The PDK used here is ASAP7 with modified .lib files: the timing, capacitance and power values were changed, while the .lef, .gds and wire RC files are unchanged. All results below are for the modified .lib, and differ from what the original PDK gives.

## src/rtl/mux_4to1.sv

```systemverilog
`default_nettype none
// ============================================================================
// Module   : mux_4to1
// Brief    : Registered 4-to-1 multiplexer with one-clock latency. Defining
//            MUX_AUTOSCAN_EN replaces i_ctrl with an internal scan index that
//            steps through channels 0..3, holding each for SCAN_DIV cycles.
// Revision : 1.0 - initial release
// ============================================================================
module mux_4to1 #(
    parameter int WIDTH    = 8,
    parameter int SCAN_DIV = 4
) (
    input  logic             i_clk,
    input  logic             i_rst,
    input  logic [WIDTH-1:0] i_data_0,
    input  logic [WIDTH-1:0] i_data_1,
    input  logic [WIDTH-1:0] i_data_2,
    input  logic [WIDTH-1:0] i_data_3,
    input  logic [1:0]       i_ctrl,
    output logic [WIDTH-1:0] o_data,
    output logic [1:0]       o_sel
);

    logic [1:0]       w_sel;
    logic [WIDTH-1:0] w_data;

`ifdef MUX_AUTOSCAN_EN
    localparam logic [15:0] c_div_max = 16'(SCAN_DIV - 1);

    logic [15:0] r_scan_cnt;
    logic [1:0]  r_scan_idx;

    // The index advances on the wrap edge, so each channel is shown SCAN_DIV cycles.
    always_ff @(posedge i_clk) begin
        if (!i_rst) begin
            r_scan_cnt <= 16'd0;
            r_scan_idx <= 2'd0;
        end else if (r_scan_cnt == c_div_max) begin
            r_scan_cnt <= 16'd0;
            r_scan_idx <= r_scan_idx + 2'd1;
        end else begin
            r_scan_cnt <= r_scan_cnt + 16'd1;
        end
    end

    assign w_sel = r_scan_idx;
`else
    assign w_sel = i_ctrl;
`endif

    always_comb begin
        w_data = i_data_0;
        case (w_sel)
            2'b00:   w_data = i_data_0;
            2'b01:   w_data = i_data_1;
            2'b10:   w_data = i_data_2;
            default: w_data = i_data_3;
        endcase
    end

    always_ff @(posedge i_clk) begin
        if (!i_rst) begin
            o_data <= '0;
            o_sel  <= 2'b00;
        end else begin
            o_data <= w_data;
            o_sel  <= w_sel;
        end
    end

endmodule
`default_nettype wire

```

## config.mk

```make
export PLATFORM = asap7
export DESIGN_NAME = mux_4to1
export DESIGN_NICKNAME = d
export VERILOG_FILES = /design/src/rtl/mux_4to1.sv
export SDC_FILE = /design/constraint.sdc
export NUM_CORES = 1
export LEC_CHECK = 0
export ABC_AREA = 1
export BUFFER_PORTS_ARGS = -buffer_cell BUFx2_ASAP7_75t_R
export CORE_MARGIN = 0.5
export CORE_UTILIZATION = 42
export CORNER = WC
export DETAILED_ROUTE_END_ITERATION = 10
export PLACE_DENSITY = 0.75
export REMOVE_ABC_BUFFERS = 1
export SETUP_SLACK_MARGIN = 2.0
export SYNTH_ARGS = -nofsm -noshare
export SYNTH_HDL_FRONTEND = slang
export SYNTH_SLANG_ARGS = --single-unit
export WC_NLDM_LIB_FILES = /design/modified/asap7sc7p5t_AO_RVT_SS_nldm_211120.lib /design/modified/asap7sc7p5t_INVBUF_RVT_SS_nldm_220122.lib /design/modified/asap7sc7p5t_OA_RVT_SS_nldm_211120.lib /design/modified/asap7sc7p5t_SIMPLE_RVT_SS_nldm_211120.lib /design/modified/asap7sc7p5t_SEQ_RVT_SS_nldm_220123.lib
```

## constraint.sdc

```tcl
# times in ps, capacitances in fF
create_clock -name i_clk -period 180 [get_ports i_clk]
set_clock_uncertainty 15 [all_clocks]
set_input_delay 9 -clock i_clk [delete_from_list [all_inputs] [get_ports i_clk]]
set_output_delay 9 -clock i_clk [all_outputs]
set_load 2 [all_outputs]
```

## asap7_excerpts/config.mk

```make
# Some lines of asap7/config.mk
# The design's config.mk overrides what is set with ?=.
export DONT_USE_CELLS          = *x1p*_ASAP7* *xp*_ASAP7*
export DONT_USE_CELLS          += SDF* ICG*
export IO_PLACER_H             ?= M4
export IO_PLACER_V             ?= M5
export MIN_ROUTING_LAYER       ?= M2
export MIN_CLK_ROUTING_LAYER   ?= M4
export MAX_ROUTING_LAYER       ?= M7
```

## asap7_excerpts/tech.lef

```lef
# Some lines of asap7/lef/asap7_tech_1x_201209.lef
LAYER M2
  TYPE ROUTING ;
  DIRECTION HORIZONTAL ;
  WIDTH 0.018 ;
  PITCH 0.045 0.036 ;
END M2
LAYER M3
  TYPE ROUTING ;
  DIRECTION VERTICAL ;
  PITCH 0.036 ;
  WIDTH 0.018 ;
END M3
LAYER M4
  TYPE ROUTING ;
  DIRECTION HORIZONTAL ;
  PITCH 0.048 ;
  WIDTH 0.024 ;
END M4
LAYER M5
  TYPE ROUTING ;
  DIRECTION VERTICAL ;
  PITCH 0.048 ;
  WIDTH 0.024 ;
END M5
LAYER M6
  TYPE ROUTING ;
  DIRECTION HORIZONTAL ;
  PITCH 0.064 ;
  WIDTH 0.032 ;
END M6
LAYER M7
  TYPE ROUTING ;
  DIRECTION VERTICAL ;
  PITCH 0.064 ;
  WIDTH 0.032 ;
  TYPE ROUTING ;
  DIRECTION VERTICAL ;
END M7
# Some lines of asap7/lef/asap7sc7p5t_28_R_1x_220121a.lef
SITE asap7sc7p5t
  CLASS CORE ;
  SIZE 0.054 BY 0.270 ;
END asap7sc7p5t
```

## asap7_excerpts/setRC.tcl

```tcl
# Some lines of asap7/setRC.tcl
# Resistance in kohm and capacitance in fF, per um of wire. Final timing uses extracted values instead.
set_layer_rc -layer M2 -resistance 4.62311E-02 -capacitance 1.84542E-01
set_layer_rc -layer M3 -resistance 3.63251E-02 -capacitance 1.53955E-01
set_layer_rc -layer M4 -resistance 2.03083E-02 -capacitance 1.89434E-01
set_layer_rc -layer M5 -resistance 1.93005E-02 -capacitance 1.71593E-01
set_layer_rc -layer M6 -resistance 1.18619E-02 -capacitance 1.76146E-01
set_layer_rc -layer M7 -resistance 1.25311E-02 -capacitance 1.47030E-01
set_wire_rc -signal -resistance 3.23151E-02 -capacitance 1.73323E-01
set_wire_rc -clock -resistance 5.13971E-02 -capacitance 1.44549E-01
```

## asap7_excerpts/modified/cells.lib

```liberty
/* Modified .lib (not the original ASAP7 values) */
/* Excerpt of the modified library that the flow read. It holds, for a selection of cell families,
   the type with the most instances after synthesis (run 1). Some cells of the worst setup path
   after synthesis (run 1) are included. Some of that path's arcs have their delay table, with only
   the index points near the path's slews and loads. Further tables are examples, with their first
   few index points only. Units and nominal conditions, the same in each file, are given once. Other
   cells, attributes and tables are omitted. */
/* /design/modified/asap7sc7p5t_INVBUF_RVT_SS_nldm_220122.lib (modified) */
library (asap7sc7p5t_INVBUF_RVT_SS_nldm_211120) {
  delay_model : table_lookup;
  capacitive_load_unit (1,ff);
  leakage_power_unit : "1pW";
  time_unit : "1ps";
  voltage_unit : "1V";
  nom_voltage : 0.63;
  lu_table_template (delay_template_7x7_x1) {
    variable_1 : input_net_transition;
    variable_2 : total_output_net_capacitance;
  }
  cell (BUFx12f_ASAP7_75t_R) {
    area : 0.26244;
    leakage_power () {
      value : 15841.6;
    }
    pin (Y) {
      direction : output;
      function : "A";
      timing () {
        related_pin : "A";
        timing_sense : positive_unate;
        timing_type : combinational;
        cell_rise (delay_template_7x7_x1) {
          index_1 ("5, 10, 20");
          index_2 ("5.76, 11.52, 23.04");
          values ( \
            "13.3876, 15.9076, 20.3496", \
            "14.6054, 17.1261, 21.5655", \
            "16.9334, 19.4378, 23.8924" \
          );
        }
      }
    }
    pin (A) {
      direction : input;
      capacitance : 2.69798;
      rise_capacitance : 2.69798;
      fall_capacitance : 2.69678;
    }
  }
  cell (INVx1_ASAP7_75t_R) {
    area : 0.04374;
    leakage_power () {
      value : 848.59;
    }
    pin (Y) {
      direction : output;
      function : "!A";
    }
    pin (A) {
      direction : input;
      capacitance : 0.74082;
      rise_capacitance : 0.74082;
      fall_capacitance : 0.739983;
    }
  }
  cell (INVx2_ASAP7_75t_R) {
    area : 0.05832;
    pin (Y) {
      direction : output;
      function : "!A";
      timing () {
        related_pin : "A";
        timing_sense : negative_unate;
        timing_type : combinational;
        cell_rise (delay_template_7x7_x1) {
          index_1 ("10, 20, 40");
          index_2 ("1.44, 2.88");
          values ( \
            "7.55095, 10.8334", \
            "9.9567, 13.3782", \
            "13.1816, 17.9696" \
          );
        }
      }
    }
    pin (A) {
      direction : input;
      capacitance : 1.41998;
      rise_capacitance : 1.41998;
      fall_capacitance : 1.41779;
    }
  }
}
/* /design/modified/asap7sc7p5t_OA_RVT_SS_nldm_211120.lib (modified) */
library (asap7sc7p5t_OA_RVT_SS_nldm_211120) {
  lu_table_template (delay_template_7x7_x1) {
    variable_1 : input_net_transition;
    variable_2 : total_output_net_capacitance;
  }
  power_lut_template (power_template_7x7_x1) {
    variable_1 : input_transition_time;
    variable_2 : total_output_net_capacitance;
  }
  cell (OAI21x1_ASAP7_75t_R) {
    area : 0.11664;
    leakage_power () {
      value : 1756.47;
    }
    pin (Y) {
      direction : output;
      function : "(!A1 * !A2) + (!B)";
      timing () {
        related_pin : "A2";
        timing_sense : negative_unate;
        timing_type : combinational;
        cell_fall (delay_template_7x7_x1) {
          index_1 ("5, 10, 20");
          index_2 ("0.72, 1.44, 2.88");
          values ( \
            "6.13043, 7.91666, 11.4549", \
            "6.92042, 8.71231, 12.247", \
            "8.35548, 10.22, 13.738" \
          );
        }
      }
      internal_power () {
        related_pin : "B";
        when : "(!A1 * A2)";
        rise_power (power_template_7x7_x1) {
          index_1 ("5, 10");
          index_2 ("0.72, 1.44");
          values ( \
            "0.421707, 0.426983", \
            "0.414211, 0.419476" \
          );
        }
      }
    }
    pin (A1) {
      direction : input;
      capacitance : 1.23389;
      rise_capacitance : 1.23389;
      fall_capacitance : 1.22218;
    }
    pin (A2) {
      direction : input;
      capacitance : 1.04924;
      rise_capacitance : 1.04924;
      fall_capacitance : 1.047;
    }
    pin (B) {
      direction : input;
      capacitance : 1.40107;
      rise_capacitance : 1.39997;
      fall_capacitance : 1.40107;
    }
  }
}
/* /design/modified/asap7sc7p5t_SIMPLE_RVT_SS_nldm_211120.lib (modified) */
library (asap7sc7p5t_SIMPLE_RVT_SS_nldm_211120) {
  lu_table_template (delay_template_7x7_x1) {
    variable_1 : input_net_transition;
    variable_2 : total_output_net_capacitance;
  }
  power_lut_template (power_template_7x7_x1) {
    variable_1 : input_transition_time;
    variable_2 : total_output_net_capacitance;
  }
  cell (AND3x1_ASAP7_75t_R) {
    area : 0.08748;
    leakage_power () {
      value : 1914.91;
    }
    pin (Y) {
      direction : output;
      function : "(A * B * C)";
      timing () {
        related_pin : "B";
        timing_sense : positive_unate;
        timing_type : combinational;
        cell_rise (delay_template_7x7_x1) {
          index_1 ("10, 20, 40");
          index_2 ("0.72, 1.44");
          values ( \
            "18.5153, 21.6402", \
            "19.8015, 22.9151", \
            "22.302, 25.3987" \
          );
        }
      }
      internal_power () {
        related_pin : "C";
        rise_power (power_template_7x7_x1) {
          index_1 ("5, 10, 20");
          index_2 ("0.72, 1.44, 2.88");
          values ( \
            "0.135695, 0.140738, 0.145923", \
            "0.132457, 0.137387, 0.142567", \
            "0.127946, 0.132564, 0.137633" \
          );
        }
      }
    }
    pin (A) {
      direction : input;
      capacitance : 0.614508;
      rise_capacitance : 0.612692;
      fall_capacitance : 0.614508;
    }
    pin (B) {
      direction : input;
      capacitance : 0.572469;
      rise_capacitance : 0.572469;
      fall_capacitance : 0.562222;
    }
    pin (C) {
      direction : input;
      capacitance : 0.571584;
      rise_capacitance : 0.571584;
      fall_capacitance : 0.559357;
    }
  }
  cell (NAND3x1_ASAP7_75t_R) {
    area : 0.16038;
    leakage_power () {
      value : 1230.9;
    }
    pin (Y) {
      direction : output;
      function : "(!A) + (!B) + (!C)";
      timing () {
        related_pin : "A";
        timing_sense : negative_unate;
        timing_type : combinational;
        cell_rise (delay_template_7x7_x1) {
          index_1 ("5, 10, 20");
          index_2 ("0.72, 1.44, 2.88");
          values ( \
            "9.78248, 13.2697, 19.7257", \
            "10.7881, 14.2158, 20.8728", \
            "13.1545, 16.5109, 23.1164" \
          );
        }
      }
    }
    pin (A) {
      direction : input;
      capacitance : 1.36199;
      rise_capacitance : 1.36075;
      fall_capacitance : 1.36199;
    }
    pin (B) {
      direction : input;
      capacitance : 1.32335;
      rise_capacitance : 1.32335;
      fall_capacitance : 1.2738;
    }
    pin (C) {
      direction : input;
      capacitance : 1.26479;
      rise_capacitance : 1.26479;
      fall_capacitance : 1.20553;
    }
  }
  cell (OR2x2_ASAP7_75t_R) {
    area : 0.08748;
    leakage_power () {
      value : 2531.06;
    }
    pin (Y) {
      direction : output;
      function : "(A) + (B)";
      timing () {
        related_pin : "A";
        timing_sense : positive_unate;
        timing_type : combinational;
        cell_rise (delay_template_7x7_x1) {
          index_1 ("5, 10");
          index_2 ("1.44, 2.88");
          values ( \
            "14.0475, 16.9049", \
            "15.0615, 17.9162" \
          );
        }
      }
    }
    pin (A) {
      direction : input;
      capacitance : 0.581832;
      rise_capacitance : 0.571511;
      fall_capacitance : 0.581832;
    }
    pin (B) {
      direction : input;
      capacitance : 0.59879;
      rise_capacitance : 0.59879;
      fall_capacitance : 0.597552;
    }
  }
}
/* /design/modified/asap7sc7p5t_SEQ_RVT_SS_nldm_220123.lib (modified) */
library (asap7sc7p5t_SEQ_RVT_SS_nldm_220123) {
  lu_table_template (delay_template_7x7) {
    variable_1 : input_net_transition;
    variable_2 : total_output_net_capacitance;
  }
  power_lut_template (passive_power_template_7x1) {
    variable_1 : input_transition_time;
  }
  cell (DFFHQNx1_ASAP7_75t_R) {
    area : 0.2916;
    leakage_power () {
      value : 4250.12;
    }
    pin (QN) {
      direction : output;
      function : "IQN";
      timing () {
        related_pin : "CLK";
        timing_sense : non_unate;
        timing_type : rising_edge;
        cell_rise (delay_template_7x7) {
          index_1 ("5, 10");
          index_2 ("0.72, 1.44, 2.88");
          values ( \
            "46.1586, 51.2782, 59.6614", \
            "47.3693, 52.4855, 60.8725" \
          );
        }
      }
    }
    pin (CLK) {
      direction : input;
      capacitance : 0.558298;
      rise_capacitance : 0.558209;
      fall_capacitance : 0.558298;
      internal_power () {
        when : "(!D * !QN)";
        fall_power (passive_power_template_7x1) {
          index_1 ("5, 10");
          values ( \
            "0.636336, 0.633371" \
          );
        }
      }
    }
    pin (D) {
      direction : input;
      capacitance : 0.655908;
      rise_capacitance : 0.655908;
      fall_capacitance : 0.648321;
    }
    ff (IQN,IQNN) {
      clocked_on : "CLK";
      next_state : "!D";
    }
  }
}
```

Results with the modified .lib:
# Word level (Yosys, flattened, before mapping)
# Index checks and enable logic that the tools add are counted.
dict set report totals {
  output_inout_bits 10
  in_bits 36
  register_bits 10
  elab_cells 6
}
dict set report classes {
  mux 1
  eq_ne 2
  n_reduce_logical 1
}
# cell n
set ops {}
lappend ops {{case mux 8 bit (3 select lines)} 1}
lappend ops {{== test 2 x 1 -> 1 bit, second input constant} 1}
lappend ops {{== test 2 bit, second input constant} 1}
lappend ops {{zero test 2 bit} 1}

# Longest topological paths before layout
# Gate-level depths: netlist (run 1).
dict set report logic_depth {
  word_depth 2
  ltp_mapped 6
  ltp_nobuf 5
}

# Least setup slack after synthesis (run 1)
# Ideal clock, no wire load.
dict set report synth_timing {
  kind {input to register}
  startpoint {input i_ctrl[1]}
  endpoint {register o_data[2]}
  required_time_ps 147.3
  setup_ps 17.7
  stages 6
  path_slack_ps 58.5
  arrival_ps 88.7
  n_path_buf 2
  path_cell_list {BUFx12f BUFx12f AND3x1 OR2x2 OAI21x1 INVx2}
}
dict set report synth_between {
  elab_chain_len 2
  word_cells_on_any_way 4
  classes_between {eq/ne (2); mux (1); reduce/logical (1)}
}
# element line_no
set synth_rtl {}
lappend synth_rtl {{start: declaration} 19} ;# input logic [1:0] i_ctrl,
lappend synth_rtl {{== test 2 bit (tied with other cells)} 53} ;# case (w_sel)
lappend synth_rtl {{case mux 8 bit (3 select lines) (*)} 53}
lappend synth_rtl {{end signal: assignment} 66} ;# o_data <= w_data;
lappend synth_rtl {{end: declaration} 20} ;# output logic [WIDTH-1:0] o_data,
# Every way passes the cells marked *; elsewhere a longest branch is shown, timed or not.
# A chain may end at the register's enable or synchronous reset.

# Worst setup path in the final report (run 1)
dict set report layout_timing {
  startpoint {input i_ctrl[1]}
  endpoint {register o_data[6]}
}
# Same word-level chain as after synthesis.

# Cells and area after synthesis (run 1), for the excerpt's cell types
# lib_cell n total_area_um2
set synth_cells_by_type {}
lappend synth_cells_by_type {INVx1 18 0.787}
lappend synth_cells_by_type {OAI21x1 16 1.866}
lappend synth_cells_by_type {AND3x1 16 1.400}
lappend synth_cells_by_type {DFFHQNx1 10 2.916}
lappend synth_cells_by_type {NAND3x1 8 1.283}
lappend synth_cells_by_type {OR2x2 8 0.700}
lappend synth_cells_by_type {INVx2 8 0.467}
lappend synth_cells_by_type {BUFx12f 4 1.050}
lappend synth_cells_by_type {{types not in the excerpt (5)} 6 0.598}
lappend synth_cells_by_type {{all cells} 94 11.066}

# Slew, load and delay along the worst setup path after synthesis (run 1)
# Ideal clock, no wire load.
dict set report synth_path_start {
  kind {input to register}
  port_arrival_ps 9.0
}
# lib_cell pins edges input_transition_ps load_fF cell_delay_ps
set synth_path_arcs {}
lappend synth_path_arcs {BUFx12f A->Y rise->rise 0.0 10.16 14.1}
lappend synth_path_arcs {BUFx12f A->Y rise->rise 12.4 11.66 17.7}
lappend synth_path_arcs {AND3x1 B->Y rise->rise 13.6 0.57 18.3}
lappend synth_path_arcs {OR2x2 A->Y rise->rise 9.7 1.05 14.2}
lappend synth_path_arcs {OAI21x1 A2->Y rise->fall 7.8 1.42 8.3}
lappend synth_path_arcs {INVx2 A->Y fall->rise 15.5 0.66 7.0}
dict set report synth_capture {
  arrival_ps 88.7
  required_time_ps 147.3
  path_slack_ps 58.5
}

Results with the modified .lib:
==> metrics.cfg, run 1 <==
[worst_setup_path]
path_buf_inv=5
cp-end-kind=flop
slowest_stage=BUFx2
cp_max_fo=13
worstSetupStartpointType=primary input
crit_cells=8
crit_end=o_data[6]
critical_path.startpoint=i_ctrl[1]
slowest_delay_ps=40
crit_family=buffers and inverters
cpMostUsedCell=BUFx2
crit_type=primary input to flop
crit_chain=BUFx2 -> INVx5 -> NAND2x2 -> OAI21x1 -> BUFx2 -> OAI21x1 -> BUFx2 -> INVx2
worst_ep_arrival_time_ps=166
required_ps=199

[logic_synthesis]
ys_seq_elements=10
seq_area_frac_synth=0.264
yosysWarnings=1
synth_fa_ha_area_frac=0
syn_inst=94
synthSimpleGateAreaFrac=0.335
synth_comb_area_leader=simple AND/OR/NAND/NOR gates
netlist.area_leader.share=0.264
synth_compound_area_frac=0.169
ys_top_cells_by_area=DFFHQNx1 26%, OAI21x1 17%, AND3x1 13%
synth_xor_area_frac=0
yosys.area.top_type=DFFHQNx1
syn-cell-area_sq_um=11.1
syn_avg_cell_area_sq_um=0.118
synthDistinctLibCells=13

[die]
die_height_microns=6.13
die_w_microns=6.13
io_pins=46
dieArea_sq_um=37.6
core_area_sq_um=24.7
start_util=0.449
rows=18

[final_layout]
filler_cell_count=151
multi_input_area_sq_um=5.57
seqCellArea_sq_um=2.92
drive_gt1_frac=0.575
n_antenna_cell=0
finalNetCount=197
area_delta_synth_final_pct=46.4
final_common_cell=BUFx2
final_cell_mix=70 x BUFx2, 18 x INVx1, 16 x OAI21x1, 16 x AND3x1, 10 x DFFHQNx1

[pwr]
power_frac_comb=0.345
cellPowerDensity_mw_per_mm2=13000
power_mw=0.210
swShare=0.232
cellLeakagePower_nw=241
p_switching_mw=0.0488
ir_drop_mv=5.70
p_int_mw=0.161
power.share.clock=0.274
p_seq_frac=0.381

[placement]
dpl.hpwl_microns=157
place.gp.congestion=0.524
port_buffers=45

[clock_network]
path_clk_slew_ps=22
cts_max_path_buffers=2
clock_sinks=10
h-tree-depth=1
post_cts_resized=0
cts_buffers=3
clock-root-buffer=BUFx2
cts_tree=built

[sta]
finalMaxSlewViolations=0
fin_crit_ps=146
rsz0062_at_grt=false
tightest_slew_ps=69.2
timing.slew.headroom=0.784
final-setup-viol-count=0
fmax_mhz=6830
hold_viol=0
fin_tns_setup_ps=0
finalCritPeriodShare=0.813

[global_routing]
gr-total-overflow=0
grt_max_degree=17
grt_pass1_wl_microns=325
track_usage=0.0708
grt_pass1_vias=929

[route]
ant_nets=0
drc=0
num_vias=922
dr.pass1.iters=2
drt-vias-per-instance=4.70
drt_iter0_markers=11
routed_wl_microns=194
wl_per_cell_microns=0.990

[run_status]
status=finished clean

[hold_path]
whs_path_depth=5
min_path_type=primary input to flop

[run]
drv_cap=0

## metrics by stage
step	cells	setup slack, ps	area [sq um]	utilization	hold slack [ps]
6_report	196	33.6	16.2	0.657	0.738
5_1_grt	196	27.1	16.2	0.657	0.0167
4_1_cts	195	35.7	16.1	0.654	0.0325
3_5_place_dp	174	14.9	14.6	0.590	28.8
3_3_place_gp	174	17.5	14.6	0.590	28.5
2_1_floorplan	89	77.2	9.93	-	-8.12
## flip-flops by register name, summed over array words and instances (netlist names)
signal / cells
o_sel: 2
o_data: 8
## cells in the mapped netlist, drive strengths merged
master and count:
INV 28, AND3 16, OAI21 16, DFFHQN 10, NAND3 8, OR2 8, BUF 5, AND2 2
NAND2 1
## layer usage
metal	routed length (microns)	share of wire	vias to the layer above	GRT usage
M1	-	-	420	-
M3	91	0.47	56	0.134
M5	17	0.088	0	0.0537
M4	17	0.088	22	0.0201
M7	0	0	-	0
M6	0	0	0	0
M2	67	0.35	424	0.143
## area by class of cell
class / instances / share of cell area
inverter: 28 / 0.0891
multi-input combinational: 51 / 0.344
tap: 36 / 0.0648
timing repair buffer: 67 / 0.302
clock buffer: 4 / 0.0207
sequential: 10 / 0.180
## power by group through the flow
stage / Clock [mW] / Sequential [mW] / Combinational [mW]
after detailed placement: 0 / 0.0822 / 0.0629
after floorplan: 0 / 0.0821 / 0.0316
after global placement: 0 / 0.0822 / 0.0626
after CTS: 0.0583 / 0.0802 / 0.0720
final: 0.0576 / 0.0801 / 0.0724
after global routing: 0.0601 / 0.0802 / 0.0751
## tightest hold or removal path: cells and delay by family
kind	cells	cell delay [ps]
buffers and inverters	2	20
AOI/OAI and AO/OA	1	10
and+or+nand+nor	2	29
## cell families after synthesis
logic type / count (synthesis)
AO/OA/AOI/OAI: 16
buffers and inverters: 33
flip-flops: 10
AND/OR/NAND/NOR: 35
## worst min-delay path by stage
stage,startpoint,endpoint,slack [ps]
CTS,i_data_0[0],o_data[0],0.03
detailed placement,i_rst,o_data[3],29
finish,i_data_0[5],o_data[5],0.7
floorplan,i_rst,o_data[0],-8
global placement,i_rst,o_data[3],29
global route,i_data_0[0],o_data[0],0.02
## repair_timing
item | 4_1_cts | 5_1_grt
hold buffers | 17 | 1
hold endpoints to repair | 10 | 1
setup buffers | 0 | 0
(Power assumes the default switching activity.)
==> run 2, diff against run 1 <==
Settings changed: CORE_UTILIZATION 42 to 41, PLACE_DENSITY 0.75 to 0.76.
Clock period 180 ps to 130 ps, I/O delays scaled along.
Results with the modified .lib:
==> run 2 against run 1 <==
Compared with the run above: the run now ends with setup timing unresolved; sequential share of layout area down 1.7 points; critical path depth down 6; via count up 7.3%; clock power up 38%; critical path type is now flop to primary output; largest cell class is now buffers.
==> metrics.cfg, run 2 (synthesized netlist as in run 1, its figures left out) <==
[worst_setup_path]
crit_chain=INVx1 -> BUFx3
worstSetupStartpointType=flop
cp-end-kind=primary output
crit_end=o_data[1]
slowest_delay_ps=51
slowest_stage=DFFHQNx1
crit_type=flop to primary output
required_ps=109
critical_path.startpoint=o_data[1]
worst_ep_arrival_time_ps=116
cp_max_fo=1

[die]
die_height_microns=6.20
rows=19
core_area_sq_um=26.3
die_w_microns=6.20
start_util=0.420
dieArea_sq_um=38.4
io_pins=46

[route]
drc=0
wl_per_cell_microns=0.944
num_vias=989
dr.pass1.iters=4
routedLengthm2_microns=68
dr_wl_m4_microns=18
drt-vias-per-instance=4.62
routed_wl_microns=202
drt_iter0_markers=3
m3_length_microns=106
ant_nets=0

[clock_network]
h-tree-depth=1
cts_max_path_buffers=2
cts_buffers=3
clock_sinks=10
clock-root-buffer=BUFx2
cts_tree=built
path_clk_slew_ps=22
cts_setup_buffers=0

[placement]
port_buffers=45
dpl.hpwl_microns=157
place.gp.congestion=0.512

[sta]
hold_viol=0
timing.slew.headroom=0.831
setup_slack_ps=-7.88
tightest_slew_ps=54.1
holdWs_ps=2.52
fin_crit_ps=138
finalMaxSlewViolations=0
fmax_mhz=7250
final-setup-viol-count=10
finalCritPeriodShare=1.06
rsz0062_at_grt=true

[final_layout]
n_antenna_cell=0
regMostFlops=o_data
reg.largest.list=o_data x8, o_sel x2
drive_gt1_frac=0.614
largest_reg_flops=8
fin_util=0.679
final_common_cell=BUFx2
final_cell_mix=72 x BUFx2, 18 x INVx1, 16 x OAI21x1, 16 x AND3x1
finalNetCount=213
area_delta_synth_final_pct=61.4

[global_routing]
track_usage=0.0754
gr-total-overflow=0
grt_max_degree=17
grt_pass1_wl_microns=366
grt_pass1_vias=1026

[pwr]
ir_drop_mv=9.55
power_mw=0.309
cellPowerDensity_mw_per_mm2=17300
cellLeakagePower_nw=287

[run_status]
failed_checks=setup timing
status=complete, but fails checks

[hold_path]
min_path_type=primary input to flop

[run]
drv_cap=0

[run 2: cell type report]
class / count / area, sq um
inverters: 28 / 1.44
multi-input cells: 51 / 5.57
repair buffers: 83 / 6.49
flip-flops and latches: 10 / 2.92
clock buffers: 4 / 0.335
well taps: 38 / 1.11
fillers: 142 / 8.46
[run 2: per-stage QoR]
step | cell area [sq um] | instances | setup slack [ps] | setup TNS [ps]
global route | 17.9 | 214 | -12.8 | -115
global placement | 15.0 | 177 | -12.9 | -86.1
finish | 17.9 | 214 | -7.88 | -69.6
floorplan | 9.93 | 89 | 29.7 | 0
detailed placement | 15.0 | 177 | -14.1 | -92.0
CTS | 17.9 | 214 | -8.06 | -75.3
[run 2: critical path, delay by kind of cell (launching register included)]
family | cells | cell delay, ps
buf+inv | 2 | 28
flops | 1 | 51
[run 2: timing repair]
action	4_1_cts	5_1_grt
endpoints found under the setup margin	10	11
gates resized for setup	10	0
hold buffers	33	1
hold endpoints to repair	10	7
[run 2: per-layer routing]
layer | vias up | track usage | share of wire
M1 | 452 | - | -
M2 | 454 | 0.146 | 0.34
M3 | 64 | 0.175 | 0.52
M4 | 19 | 0.0188 | 0.089
M5 | 0 | 0.0229 | 0.040
M6 | 0 | 0 | 0
M7 | - | 0 | 0
[run 2: how the worst min path moves through the flow]
stage          startpoint  cells after the start   endpoint  slack, ps
5_1_grt         i_ctrl[1]                      3   o_sel[1]          2
4_1_cts         i_ctrl[1]                      3   o_sel[1]          2
6_report        i_ctrl[1]                      3   o_sel[1]          3
3_3_place_gp        i_rst                      3  o_data[3]         26
3_5_place_dp        i_rst                      3  o_data[1]         25
2_1_floorplan       i_rst                      2  o_data[0]        -11
[run 2: where the power goes]
part	internal, mW	switching [mW]
sequential	0.109	0.00160
clock	0.0514	0.0279
combinational	0.0785	0.0405
total	0.239	0.0699
==> run 3, diff against run 2 <==
Settings changed: CELL_PAD_IN_SITES_DETAIL_PLACEMENT set to 1, CELL_PAD_IN_SITES_GLOBAL_PLACEMENT set to 1, CORE_UTILIZATION 41 to 30, PLACE_DENSITY 0.76 to not set, PLACE_DENSITY_LB_ADDON set to 0.15.
Results with the modified .lib:
==> run 3 against run 2 <==
Compared with the run above: hold slack got worse by 2.0 ps; flip-flop and latch count did not move; utilization is 19 points lower; combinational power is 4% lower; total power down 7.9%; worst setup slack lost 1.1 ps; first-iteration DRC count is 67% lower; global-route usage fell by 0.67 points; the flow still finishes with violations (setup timing); routed wire length is 25% higher; die area is 30% higher; sequential share of layout area is 0.48 points higher; clock power down 24%.
==> metrics.cfg, run 3 (synthesized netlist as in run 1, its figures left out) <==
[final_layout]
final_cell_mix=67 x BUFx2, 18 x INVx1, 16 x OAI21x1, 16 x AND3x1, 11 x BUFx3
drive_gt1_frac=0.598
fin_area_sq_um=17.4
fin_util=0.487
final_common_cell=BUFx2
area_delta_synth_final_pct=56.8
finalNetCount=207
n_antenna_cell=0
regMostFlops=o_data
reg.largest.list=o_data x8, o_sel x2
largest_reg_flops=8

[worst_setup_path]
critical_path.startpoint=o_data[5]
required_ps=109
slowest_delay_ps=51
cp_max_fo=1
worstSetupStartpointType=flop
worst_ep_arrival_time_ps=117
cp-end-kind=primary output
crit_chain=INVx1 -> BUFx3
crit_type=flop to primary output
slowest_stage=DFFHQNx1

[route]
drt-vias-per-instance=4.67
routed_wl_microns=252
num_vias=995
wl_per_cell_microns=1.18
ant_nets=0
drt_iter0_markers=1
dr.pass1.iters=2
drc=0

[die]
die_w_microns=7.07
core_area_sq_um=35.6
io_pins=46
start_util=0.311
dieArea_sq_um=50.0
die_height_microns=7.07
rows=22

[global_routing]
grt_pass1_vias=1086
grt_max_degree=17
grt_pass1_wl_microns=422
gr-total-overflow=0
track_usage=0.0687

[hold_path]
min_path_type=primary input to flop
whs_path_depth=5
min_from=i_data_0[7]
min_to=o_data[7]

[pwr]
power.share.clock=0.211
swShare=0.244
p_seq_frac=0.389
ir_drop_mv=4.29
cellPowerDensity_mw_per_mm2=16400
cellLeakagePower_nw=271
power_mw=0.285
power_frac_comb=0.399
p_switching_mw=0.0695
p_int_mw=0.215

[clock_network]
cts_buffers=3
path_clk_slew_ps=22
h-tree-depth=1
clock-root-buffer=BUFx2
cts_max_path_buffers=2
cts_tree=built
clock_sinks=10

[sta]
rsz0062_at_grt=true
finalMaxSlewViolations=0
hold_viol=0
fin_crit_ps=139
timing.slew.headroom=0.770
finalCritPeriodShare=1.07
setup_slack_ps=-8.99
fmax_mhz=7190
tightest_slew_ps=73.7
final-setup-viol-count=10

[run]
drv_cap=0

[placement]
place.gp.congestion=0.482
port_buffers=45
dpl.hpwl_microns=188
place_area_sq_um=15.0

[run_status]
status=complete, but fails checks
failed_checks=setup timing

## run 3: changes by cell type in the layout (fill, tap and decap cells not counted), sizes merged
cell  delta
BUF      -7
## run 3: layout make-up
cell class | count | area [sq um]
clock buffer | 3 | 0.219
fill | 310 | 18.3
inverter | 28 | 1.44
multi-input combinational | 51 | 5.57
sequential | 10 | 2.92
tap | 44 | 1.28
timing repair buffer | 77 | 5.92
## run 3: timing repair
action,4_1_cts,5_1_grt
endpoints found under the setup margin,10,10
endpoints found under the hold margin,10,0
setup buffers,0,0
cloned,0,0
pin swaps,0,0
hold buffers,27,0
resized for setup,10,0
## run 3: worst max-delay path by stage
stage | depth (start not counted) | to
final | 2 | o_data[5]
after global routing | 2 | o_data[1]
after CTS | 2 | o_data[6]
after detailed placement | 6 | o_data[7]
after global placement | 6 | o_data[1]
after floorplan | 5 | o_data[0]
## run 3: worst max-delay path: cells and delay by family (launching register included)
family                 cells  cell delay [ps]
flip-flops                 1               51
buffers and inverters      2               29
## run 3: through the flow
| step | instances | hold slack (ps) | setup slack (ps) | TNS, ps |
|---|---|---|---|---|
| final | 213 | 0.489 | -8.99 | -74.5 |
| after global routing | 213 | 0.633 | -14.4 | -119 |
| after CTS | 213 | 0.344 | -9.86 | -83.1 |
| after detailed placement | 183 | 28.6 | -13.5 | -96.7 |
| after global placement | 183 | 28.1 | -12.1 | -88.3 |
| after floorplan | 89 | -10.6 | 29.7 | 0 |
## run 3: layer usage
layer | GRT usage | wire (microns) | vias up
M1 | - | - | 439
M2 | 0.122 | 89 | 482
M3 | 0.155 | 131 | 48
M4 | 0.0169 | 13 | 26
M5 | 0.0395 | 18 | 0
M6 | 0 | 0 | 0
M7 | 0 | 0 | -
## run 3: power groups by stage
stage	clock [mW]	combinational (mW)	sequential [mW]
4_1_cts	0.0607	0.114	0.111
3_5_place_dp	0	0.0911	0.114
2_1_floorplan	0	0.0437	0.114
5_1_grt	0.0633	0.118	0.111
3_3_place_gp	0	0.0906	0.114
6_report	0.0602	0.114	0.111
